[src/rtl/clock_pkg.sv]
// Field-selector encoding shared by the setting controller, the BCD counter and the display path.
package clock_pkg;

  localparam logic [2:0] SEL_SS   = 3'd0;
  localparam logic [2:0] SEL_MM   = 3'd1;
  localparam logic [2:0] SEL_HH   = 3'd2;
  localparam logic [2:0] SEL_DD   = 3'd3;
  localparam logic [2:0] SEL_MO   = 3'd4;
  localparam logic [2:0] SEL_YYYY = 3'd5;
  localparam logic [2:0] SEL_RUN  = 3'd7;

  typedef enum logic [2:0] {
    FLD_SS   = SEL_SS,
    FLD_MM   = SEL_MM,
    FLD_HH   = SEL_HH,
    FLD_DD   = SEL_DD,
    FLD_MO   = SEL_MO,
    FLD_YYYY = SEL_YYYY,
    FLD_RUN  = SEL_RUN
  } field_e;

  // Order in which the mode button walks the editable fields.
  function automatic field_e next_field(input field_e f);
    case (f)
      FLD_RUN:  return FLD_SS;
      FLD_SS:   return FLD_MM;
      FLD_MM:   return FLD_HH;
      FLD_HH:   return FLD_DD;
      FLD_DD:   return FLD_MO;
      FLD_MO:   return FLD_YYYY;
      FLD_YYYY: return FLD_RUN;
      default:  return FLD_RUN;
    endcase
  endfunction

endpackage

[src/rtl/btn_debounce.sv]
// One push-button path: 2-FF synchronizer, stable-count debouncer and rising-edge press strobe.
module btn_debounce #(
  parameter int unsigned DEBOUNCE_CYCLES = 20
) (
  input  logic clk,
  input  logic rst,
  input  logic raw,
  output logic level,
  output logic press
);

  localparam int unsigned CW = (DEBOUNCE_CYCLES > 2) ? $clog2(DEBOUNCE_CYCLES) : 1;
  localparam logic [CW-1:0] CNT_LAST = CW'(DEBOUNCE_CYCLES - 1);

  logic          sync1;
  logic          sync2;
  logic          prev;
  logic [CW-1:0] cnt;

  always_ff @(posedge clk or posedge rst) begin
    if (rst) begin
      sync1 <= 1'b0;
      sync2 <= 1'b0;
      level <= 1'b0;
      prev  <= 1'b0;
      cnt   <= '0;
    end else begin
      sync1 <= raw;
      sync2 <= sync1;
      prev  <= level;
      // Accept a new level only after it has differed for DEBOUNCE_CYCLES cycles in a row.
      if (sync2 == level) begin
        cnt <= '0;
      end else if (cnt == CNT_LAST) begin
        level <= sync2;
        cnt   <= '0;
      end else begin
        cnt <= cnt + CW'(1);
      end
    end
  end

  assign press = level & ~prev;

endmodule

[src/rtl/time_set_ctrl.sv]
// Setting controller: mode FSM over the editable fields, one-step up/down request latch, blink flag.
module time_set_ctrl
  import clock_pkg::*;
#(
  parameter int unsigned DEBOUNCE_CYCLES = 20
) (
  input  logic       clk,
  input  logic       rst,
  input  logic       tick_1hz,
  input  logic       btn_mode,
  input  logic       btn_up,
  input  logic       btn_down,
  output logic [2:0] select_item,
  output logic       up,
  output logic       down,
  output logic       blink
);

  field_e state, state_n;
  logic   pend_up, pend_up_n;
  logic   pend_dn, pend_dn_n;
  logic   blink_n;
  logic   lvl_mode, lvl_up, lvl_dn;
  logic   press_mode, press_up, press_dn;

  btn_debounce #(.DEBOUNCE_CYCLES(DEBOUNCE_CYCLES)) u_mode (
    .clk(clk), .rst(rst), .raw(btn_mode), .level(lvl_mode), .press(press_mode)
  );
  btn_debounce #(.DEBOUNCE_CYCLES(DEBOUNCE_CYCLES)) u_up (
    .clk(clk), .rst(rst), .raw(btn_up), .level(lvl_up), .press(press_up)
  );
  btn_debounce #(.DEBOUNCE_CYCLES(DEBOUNCE_CYCLES)) u_down (
    .clk(clk), .rst(rst), .raw(btn_down), .level(lvl_dn), .press(press_dn)
  );

  always_ff @(posedge clk or posedge rst) begin
    if (rst) begin
      state   <= FLD_RUN;
      pend_up <= 1'b0;
      pend_dn <= 1'b0;
      blink   <= 1'b0;
    end else begin
      state   <= state_n;
      pend_up <= pend_up_n;
      pend_dn <= pend_dn_n;
      blink   <= blink_n;
    end
  end

  // A press seen in a tick cycle overrides the tick clear, so it is held for the following tick.
  always_comb begin
    state_n   = state;
    pend_up_n = pend_up;
    pend_dn_n = pend_dn;
    blink_n   = blink;
    if (press_mode) begin
      state_n   = next_field(state);
      pend_up_n = 1'b0;
      pend_dn_n = 1'b0;
      blink_n   = 1'b0;
    end else if (state == FLD_RUN) begin
      pend_up_n = 1'b0;
      pend_dn_n = 1'b0;
      blink_n   = 1'b0;
    end else begin
      if (tick_1hz) begin
        pend_up_n = 1'b0;
        pend_dn_n = 1'b0;
        blink_n   = ~blink;
      end
      if (press_up && !press_dn) begin
        pend_up_n = 1'b1;
        pend_dn_n = 1'b0;
      end else if (press_dn && !press_up) begin
        pend_up_n = 1'b0;
        pend_dn_n = 1'b1;
      end
    end
  end

  assign select_item = state;
  assign up          = pend_up;
  assign down        = pend_dn;

  a_press_mode : assert property (@(posedge clk) disable iff (rst) press_mode |-> lvl_mode);
  a_press_up   : assert property (@(posedge clk) disable iff (rst) press_up |-> lvl_up);
  a_press_dn   : assert property (@(posedge clk) disable iff (rst) press_dn |-> lvl_dn);
  a_exclusive  : assert property (@(posedge clk) disable iff (rst) !(pend_up && pend_dn));

endmodule

[config.mk]
export PLATFORM = ihp-sg13g2
export DESIGN_NAME = time_set_ctrl
export DESIGN_NICKNAME = d
export VERILOG_FILES = /design/src/rtl/clock_pkg.sv /design/src/rtl/btn_debounce.sv /design/src/rtl/time_set_ctrl.sv
export SDC_FILE = /design/constraint.sdc
export NUM_CORES = 1
export LEC_CHECK = 0
export ABC_AREA = 1
export BUFFER_PORTS_ARGS = -buffer_cell sg13g2_buf_1
export CAP_MARGIN = 0
export CORE_UTILIZATION = 33
export DETAILED_ROUTE_END_ITERATION = 10
export SYNTH_ARGS = -nofsm -noshare
export SYNTH_HDL_FRONTEND = slang
export SYNTH_SLANG_ARGS = --single-unit
[constraint.sdc]
create_clock -name clk -period 0.8 [get_ports clk]
set_input_delay 0.04 -clock clk [delete_from_list [all_inputs] [get_ports clk]]
set_output_delay 0.04 -clock clk [all_outputs]
set_load 0.005 [all_outputs]
==> flow_summary_export.csv, run 1 <==
group,metric,value,unit
synth,synthTopCellsByArea,"dfrbpq_1 68%, xnor2_1 6.7%, nor2_1 5.5%, inv_1 4.1%, nor3_1 3.4%",
pwr,total_power,3.22,mW
timing,min_period,0.747,ns
synth,netlist.area_leader.share,67.5,%
global_route,grt_max_degree,9,
global_route,grt_pass1_vias,882,
die,fp.dieH,120,µm
critical_path,path_cells,"nand2_2 -> nor3_1 -> xnor2_1 -> nor2_1",
clock_tree,cts_tree,"built",
clock_tree,root_buffer,"buf_4",
die,die_w,120,µm
timing,hold_ws,0.0796,ns
pwr,power_density,1160,nW/µm²
final_layout,fin_util,39.5,%
synth,syn_nets,130,
pwr,vdd_drop_max,0.00444,V
critical_path,critPathKind,"register to register",
synth,synth.distinct_cells,13,
clock_tree,insertion_delay,0.22,ns
pwr,p_sw_share,14.5,%
route,num_vias,898,
pwr,p_leak,278,nW
route,wl_per_cell,19.3,µm
placement,numPortBuffers,11,
die,start_util,34.1,%
synth,syn_avg_cell_area,19.3,µm²
job,cap_violations,0,
placement,dp_cells,140,
synth,ys_seq_area_share,67.5,%
timing,drv_fanout,0,
final_layout,drive_above_1_share,14.3,%
clock_tree,cts.clk_slew.worst_paths,0.04,ns
critical_path,endpoint_kind,"register",
route,drt-initial-drc-count,54,
route,ant_nets,0,
critical_path,cp.required,0.90,ns
die,nWellTaps,0,
route,drc,0,
pwr,comb_power_share,3.1,%
synth,synth.most_common_cell,"dfrbpq_1",
timing,final_hold_viol_count,0,
clock_tree,ctsHtreeMaxLevel,3,
status,status,"complete, no violations",
route,wl,3110,µm
clock_tree,clk_path_buf_depth,2,
synth,yosys_warnings,1,
global_route,antenna_found_initial,0,
clock_tree,cts_sinks,33,
timing,slew_headroom,92.4,%
final_layout,area_growth,15.8,%
timing,fin_crit_sh,93.3,%
pwr,seq_power_share,71.1,%
die,core_area,7030,µm²
global_route,grt-ovfl-total,0,
critical_path,cp.arrival,0.85,ns
die,ios,12,
final_layout,n_antenna_cell,0,
placement,dpl.hpwl,2310,µm
route,avgViaCountPerCell,5.58,
pwr,netSwitchingPower,0.467,mW
pwr,power_frac_clock,25.8,%
worst_hold_path,min_path_type,"input port to async pin",
timing,finalSetupViolCount,0,
synth,synth.cell_area,2400,µm²
timing,finalSetupTns,0,ns
critical_path,crit_slowest_cell,"dfrbpq_1",
final_layout,fin_nets,162,
pwr,internal_power,2.75,mW
synth,synthFlopType,"dfrbpq_1",
critical_path,startpoint_type,"register",
synth,ys_top_cells_by_count,"33 x dfrbpq_1, 18 x inv_1, 18 x nor2_1",
synth,synthCells,124,
route,dr.pass1.iters,4,
final_layout,final_cell_count_no_fill,161,
placement,place.gp.congestion,0.451,
timing,max_freq,1340,MHz
critical_path,cp_max_fo,3,
die,die_area,14400,µm²
clock_tree,cts_buffers,9,
global_route,grt.total_usage,3.36,%
critical_path,max_stage_delay,0.20,ns
synth,synth-seq-cells,33,
die,core.rowCount,22,
timing,clock_skew,0.00475,ns
timing,worst_slew_pin_slew,0.190,ns
timing,report.final.slew_viol_count,0,
global_route,grt_pass1_wl,5200,µm
synth,synth_area_leader_cell,"dfrbpq_1",
layer usage:
| layer | track usage, % | routed length, µm | vias up |
|---|---|---|---|
| Metal5 | 0 | 0 | - |
| Metal3 | 4.69 | 1290 | 7 |
| Metal4 | 0 | 40 | 0 |
| Metal2 | 9.30 | 1770 | 403 |
| Metal1 | - | - | 488 |
state kept, by name (all words and copies together), names as in the netlist, 3 cells and up:
signal,count
u_up.cnt,5
u_down.cnt,5
select_item,3
u_mode.cnt,5
stage by stage:
step | area, µm² | setup WS [ns]
after CTS | 2750 | 0.0127
final | 2770 | 0.0533
after global placement | 2530 | 0.0766
after floorplan | 2400 | 0.137
after detailed placement | 2530 | 0.0262
after global routing | 2770 | -0.00999
final cells by class:
cell class / instances / area, µm²
clock buffers: 9 / 131
flip-flops and latches: 33 / 1620
inverters: 22 / 129
fillers: 427 / 4250
clock inverters: 7 / 38.1
multi-input cells: 69 / 655
repair buffers: 21 / 200
worst max-delay path, delay by kind of cell, from the launching register on:
family / cells / cell delay [ns]
DFF: 1 / 0.20
and+or+nand+nor: 3 / 0.30
xor gates and xnor gates: 1 / 0.13
cell families (layout without fill, tap and decap cells):
| group | after synthesis | after routing | share of synthesized area, % |
|---|---|---|---|
| simple gates | 45 | 45 | 15.6 |
| flops | 33 | 33 | 67.5 |
| buf+inv | 22 | 59 | 5.30 |
| compound gates | 13 | 13 | 4.92 |
| xor+xnor | 11 | 11 | 6.67 |
final timing paths:
check                                    from  cells past startpoint  slack [ns]            end
worst min-delay path                      rst                      2        0.08     u_up.level
worst max-delay path            u_mode.cnt[1]                      4        0.05  u_mode.cnt[4]
worst max register to register  u_mode.cnt[1]                      4        0.05  u_mode.cnt[4]
max in group asynchronous                 rst                      4        0.42   u_down.sync1
worst min register to register   u_down.sync1                      0        0.20   u_down.sync2
min in group clk                     tick_1hz                      3        0.08          blink
placed cells by master, fill, tap and decap left out, drive strengths merged:
master,netlist,layout
a21oi,7,7
buf,0,27
dfrbpq,33,33
dlygate4sd3,0,3
inv,22,29
nand2,10,10
nand2b,4,4
nand4,3,3
nor2,18,18
nor2b,1,1
nor3,9,9
o21ai,6,6
xnor2,11,11
what timing repair did:
item,in CTS,in global routing
resized for setup,0,3
hold buffers,3,0
hold endpoints to repair,3,0
setup endpoints to repair,0,6
setup buffers,0,2
power by group through the flow:
stage          Combinational [mW]  Sequential (mW)  Clock, mW
3_3_place_gp               0.0836             2.31          0
3_5_place_dp               0.0890             2.31          0
4_1_cts                    0.0990             2.29      0.849
6_report                    0.100             2.29      0.829
5_1_grt                     0.113             2.29      0.915
2_1_floorplan              0.0583             2.31          0
Note: power is estimated with default switching activity, not from simulation.
==> run 2, diff against run 1 <==
==> constraint.sdc (replaced) <==
create_clock -name clk -period 0.95 [get_ports clk]
set_input_delay 0.0475 -clock clk [delete_from_list [all_inputs] [get_ports clk]]
set_output_delay 0.0475 -clock clk [all_outputs]
set_load 0.005 [all_outputs]
==> flow_summary_export.csv, run 2 (synthesis gave the netlist of run 1 again) <==
group,metric,value,unit
status,status,"complete, no violations",
route,ant_nets,0,
timing,report.final.slew_viol_count,0,
critical_path,cp.required,1.03,ns
timing,min_period,0.797,ns
critical_path,startpoint_type,"register",
global_route,grt.total_usage,3.50,%
route,avgViaCountPerCell,5.52,
timing,slew_headroom,91.4,%
die,core.rowCount,22,
worst_hold_path,min_path_type,"input port to register",
critical_path,cp.arrival,0.87,ns
die,start_util,34.1,%
timing,fin_crit_sh,83.9,%
route,wl_per_cell,19.6,µm
critical_path,worst_path_dominant_cell_family,"simple AND/OR/NAND/NOR gates",
global_route,grt_max_degree,9,
critical_path,max_stage_delay,0.20,ns
final_layout,regArea,1620,µm²
route,wl_metal2,1600,µm
critical_path,path_buf_inv,1,
die,fp.dieH,120,µm
critical_path,critPathKind,"register to register",
clock_tree,cts_buffers,9,
pwr,vdd_drop_max,0.00294,V
clock_tree,cts_tree,"built",
final_layout,fin_nets,159,
die,die_w,120,µm
global_route,grt_pass1_vias,925,
global_route,antenna_found_initial,0,
critical_path,endpoint_kind,"register",
route,dr_wl_metal4,20,µm
clock_tree,clk_path_buf_depth,2,
critical_path,cp_max_fo,3,
route,dr.pass1.iters,2,
pwr,p_leak,280,nW
clock_tree,ctsHtreeMaxLevel,3,
route,drc,0,
critical_path,path_cells,"nand2_2 -> inv_2 -> nand4_1 -> o21ai_1",
final_layout,multi_input_area,651,µm²
critical_path,crit_slowest_cell,"dfrbpq_1",
placement,place.gp.congestion,0.448,
final_layout,area_growth,13.8,%
die,nWellTaps,0,
timing,finalSetupTns,0,ns
timing,clock_skew,0.00399,ns
final_layout,n_antenna_cell,0,
die,die_area,14400,µm²
route,wl,3100,µm
worst_hold_path,hp-start,"tick_1hz",
placement,numPortBuffers,11,
final_layout,reg_top3,"u_down.cnt: 5 flops, u_mode.cnt: 5 flops, u_up.cnt: 5 flops",
timing,final_hold_viol_count,0,
critical_path,timing.rr.start,"u_down.cnt[1]",
final_layout,layout_commonest_cell,"dfrbpq_1",
timing,rsz0062_at_grt,"false",
route,wl_metal3,1480,µm
timing,finalSetupViolCount,0,
placement,dp_cells,139,
critical_path,cp-startpoint,"u_down.cnt[1]",
clock_tree,root_buffer,"buf_4",
final_layout,final_cell_mix,"33 x dfrbpq_1, 25 x inv_1, 18 x nor2_1",
global_route,grt_pass1_wl,5340,µm
global_route,grt-ovfl-total,0,
clock_tree,cts.clk_slew.worst_paths,0.04,ns
job,cap_violations,0,
pwr,total_power,2.71,mW
timing,drv_fanout,0,
route,num_vias,872,
die,core_area,7030,µm²
final_layout,n_fill_cell,438,
timing,max_freq,1250,MHz
final_layout,drive_above_1_share,11.4,%
die,ios,12,
timing,worst_slew_pin_slew,0.216,ns
pwr,power_density,994,nW/µm²
placement,dpl.hpwl,2340,µm
route,drt-initial-drc-count,91,
final_layout,final_cell_count_no_fill,158,
timing,hold_ws,0.0654,ns
clock_tree,insertion_delay,0.22,ns
clock_tree,cts_sinks,33,
==> run 2: cell type report <==
| class | instances | area share (%) |
|---|---|---|
| inverters | 22 | 4.66 |
| repair buffers | 18 | 5.93 |
| clock inverters | 7 | 1.40 |
| multi-input cells | 69 | 23.9 |
| clock buffers | 9 | 4.79 |
| flip-flops and latches | 33 | 59.3 |
==> run 2: timing repair <==
item | CTS | global route
gates resized for setup | 0 | 0
hold buffers | 3 | 0
setup buffers | 0 | 0
endpoints found under the hold margin | 3 | 0
==> run 2: power by group <==
group,internal (mW),switching [mW]
clock network,0.369,0.339
registers,1.91,0.0141
logic,0.0318,0.0452
==> run 2: worst paths after layout <==
kind                                 end  slack, ns  cells after the start
max                         u_down.level       0.15                      4
min                                blink       0.07                      3
max reg2reg                 u_down.level       0.15                      4
min reg2reg                   u_up.sync2       0.19                      0
max in group asynchronous  u_down.cnt[1]       0.50                      3
min in group asynchronous    u_down.prev       0.17                      2
==> run 2: metal layers <==
layer / part of all wire, % / global-route usage (%) / vias to the layer above
Metal5: 0 / 0 / -
Metal4: 0.65 / 0 / 0
Metal3: 48 / 5.93 / 8
Metal2: 52 / 8.31 / 383
Metal1: - / - / 481
==> run 2: through the flow <==
stage          utilization, %  instance area [µm²]  worst slack [ns]
2_1_floorplan               -                 2400             0.123
3_3_place_gp             35.7                 2510             0.243
3_5_place_dp             35.7                 2510             0.181
4_1_cts                  38.8                 2730             0.138
5_1_grt                  38.8                 2730            0.0691
6_report                 38.8                 2730             0.153
==> run 2: worst reg2reg max path, stage delays in order, from the launching register on <==
cell	delay (ns)
dfrbpq_1	0.20
nand2_2	0.09
inv_2	0.05
nand4_1	0.17
o21ai_1	0.15
==> run 3, diff against run 2 <==
--- a/config.mk
+++ b/config.mk
@@ -5,7 +5,7 @@
 export SDC_FILE = /design/constraint.sdc
 export NUM_CORES = 1
 export LEC_CHECK = 0
-export ABC_AREA = 1
+export ABC_AREA = 0
 export BUFFER_PORTS_ARGS = -buffer_cell sg13g2_buf_1
 export CAP_MARGIN = 0
 export CORE_UTILIZATION = 33
==> constraint.sdc (replaced) <==
create_clock -name clk -period 0.8 [get_ports clk]
set_input_delay 0.04 -clock clk [delete_from_list [all_inputs] [get_ports clk]]
set_output_delay 0.04 -clock clk [all_outputs]
set_load 0.005 [all_outputs]
==> flow_summary_export.csv, run 3 <==
group,metric,value,unit
synth,synthCells,135,
synth,yosys_warnings,1,
route,dr.pass1.iters,4,
synth,synth_area_leader_cell,"dfrbpq_1",
final_layout,final_cell_mix,"32 x dfrbpq_1, 19 x buf_1, 16 x inv_1",
pwr,comb_power_share,3.3,%
pwr,power_frac_clock,25.7,%
status,status,"complete, no violations",
route,dr_wl_metal4,82,µm
global_route,antenna_found_initial,0,
route,drt-initial-drc-count,59,
pwr,vdd_drop_max,0.0144,V
final_layout,reg_top3,"u_down.cnt: 5 flops, u_mode.cnt: 5 flops, u_up.cnt: 5 flops",
timing,finalSetupViolCount,0,
placement,dp_cells,154,
critical_path,path_buf_inv,0,
final_layout,drive_above_1_share,13.6,%
placement,dpl.hpwl,2750,µm
pwr,seq_power_share,71.0,%
die,fp.dieH,124,µm
pwr,p_leak,303,nW
critical_path,crit_slowest_cell,"dfrbpq_2",
die,core_area,7720,µm²
synth,synth.cell_area,2630,µm²
synth,ys_seq_area_share,61.4,%
final_layout,n_antenna_cell,0,
synth,netlist.area_leader.share,61.4,%
timing,clock_skew,0.00372,ns
critical_path,cp.required,0.90,ns
timing,fin_ws,0.0465,ns
final_layout,layout_commonest_cell,"dfrbpq_1",
global_route,grt_max_degree,9,
critical_path,critPathKind,"register to register",
placement,place_area,2780,µm²
clock_tree,cts.clk_slew.worst_paths,0.04,ns
synth,syn_avg_cell_area,19.5,µm²
timing,worst_slew_pin_slew,0.225,ns
final_layout,fin_area,3040,µm²
critical_path,endpoint_kind,"register",
pwr,netSwitchingPower,0.487,mW
clock_tree,insertion_delay,0.22,ns
synth,synth-seq-cells,33,
route,wl_per_cell,21.6,µm
pwr,power_density,1070,nW/µm²
pwr,p_sw_share,15.0,%
timing,min_period,0.753,ns
die,die_area,15500,µm²
route,drc,0,
timing,drv_fanout,0,
synth,synthTopCellsByArea,"dfrbpq_1 61%, nand2b_1 4.8%, xnor2_1 4.4%, nor2_1 3.9%, mux2_1 2.8%",
global_route,grt-ovfl-total,0,
route,ant_nets,0,
timing,final_hold_viol_count,0,
critical_path,max_stage_delay,0.20,ns
die,ios,12,
placement,place.gp.congestion,0.482,
die,start_util,34.1,%
die,core.rowCount,23,
timing,hold_ws,0.0462,ns
final_layout,n_fill_cell,485,
timing,fin_crit_sh,94.2,%
placement,dp_slack,0.0322,ns
final_layout,final_cell_count_no_fill,177,
job,cap_violations,0,
route,avgViaCountPerCell,5.82,
global_route,grt_pass1_wl,6170,µm
final_layout,fin_nets,178,
die,die_w,124,µm
route,num_vias,1031,
global_route,grt_pass1_vias,1057,
route,wl_metal2,2090,µm
clock_tree,clk_path_buf_depth,2,
clock_tree,cts_buffers,9,
critical_path,cp.arrival,0.86,ns
timing,slew_headroom,91.0,%
timing,max_freq,1330,MHz
synth,synth.most_common_cell,"dfrbpq_1",
clock_tree,cts_tree,"built",
critical_path,worst_path_dominant_cell_family,"simple AND/OR/NAND/NOR gates",
synth,synthFlopType,"dfrbpq_1",
worst_hold_path,min_path_type,"input port to register",
route,wl_metal3,1640,µm
clock_tree,ctsHtreeMaxLevel,3,
route,wl,3820,µm
clock_tree,root_buffer,"buf_4",
global_route,grt.total_usage,3.63,%
die,nWellTaps,0,
critical_path,cp_max_fo,4,
clock_tree,cts_sinks,33,
critical_path,startpoint_type,"register",
critical_path,path_cells,"nand2b_2 -> nor3_2 -> mux2_1",
final_layout,area_growth,15.3,%
synth,synth.distinct_cells,18,
pwr,internal_power,2.76,mW
synth,syn_nets,141,
synth,ys_top_cells_by_count,"33 x dfrbpq_1, 14 x nand2b_1, 14 x nor2_1",
placement,numPortBuffers,11,
timing,report.final.slew_viol_count,0,
## run 3: cell count changes after synthesis, sizes merged, moves of 4 or more
cell / before / now
nand2b: 4 / 18
inv: 22 / 10
nand3: 0 / 6
nor3: 9 / 3
mux2: 0 / 4
nor2: 18 / 14
## run 3: cell type report
class | count | area, µm² | share of cell area (%)
Clock buffer | 9 | 131 | 4.30
Clock inverter | 7 | 38.1 | 1.26
Inverter | 10 | 56.2 | 1.85
Multi-Input combinational cell | 92 | 969 | 31.9
Sequential cell | 33 | 1620 | 53.3
Timing Repair Buffer | 26 | 223 | 7.35
## run 3: metrics by stage
| stage | util, % | power (mW) | setup TNS [ns] |
|---|---|---|---|
| finish | 39.3 | 3.25 | 0 |
| detailed placement | 36.0 | 2.42 | 0 |
| floorplan | - | 2.39 | 0 |
| global placement | 36.0 | 2.42 | 0 |
| global route | 39.3 | 3.36 | -0.00131 |
| CTS | 38.8 | 3.27 | 0 |
## run 3: what timing repair did
action,in CTS,in global routing
hold buffers,3,0
hold endpoints to repair,3,0
setup buffers,0,4
setup endpoints to repair,0,4
resized for setup,0,3
## run 3: worst paths after layout
path                       cells past startpoint          start  slack (ns)              to
max                                            3  u_mode.cnt[3]        0.05    u_mode.level
min                                            3       tick_1hz        0.05           blink
max reg2reg                                    3  u_mode.cnt[3]        0.05    u_mode.level
min reg2reg                                    0     u_up.sync1        0.19      u_up.sync2
max in group asynchronous                      3            rst        0.43   u_mode.cnt[0]
min in group asynchronous                      2            rst        0.07  select_item[0]
## run 3: power groups by stage
stage	combinational, mW	clock [mW]	sequential, mW
floorplan	0.0652	0	2.32
global placement	0.0901	0	2.33
detailed placement	0.0943	0	2.33
CTS	0.104	0.859	2.30
global route	0.120	0.934	2.31
finish	0.106	0.836	2.31
## run 3: worst min-delay path: stages
cell and delay (ns):
buf_1 0.08, xnor2_1 0.09, nor2_1 0.03
## run 3: per-layer routing
metal   vias up  part of all wire (%)  GRT usage [%]
Metal2      461                    55           9.33
Metal5        -                     0              0
Metal4        0                   2.1         0.0610
Metal1      552                     -              -
Metal3       18                    43           5.60
## run 3: cell families after synthesis
| kind of cell | after synthesis | synth area share, % |
|---|---|---|
| XOR/XNOR | 11 | 6.06 |
| buffers and inverters | 10 | 2.07 |
| AO/OA/AOI/OAI | 20 | 7.93 |
| multiplexers | 4 | 2.76 |
| AND/OR/NAND/NOR | 57 | 19.8 |
| flip-flops | 33 | 61.4 |
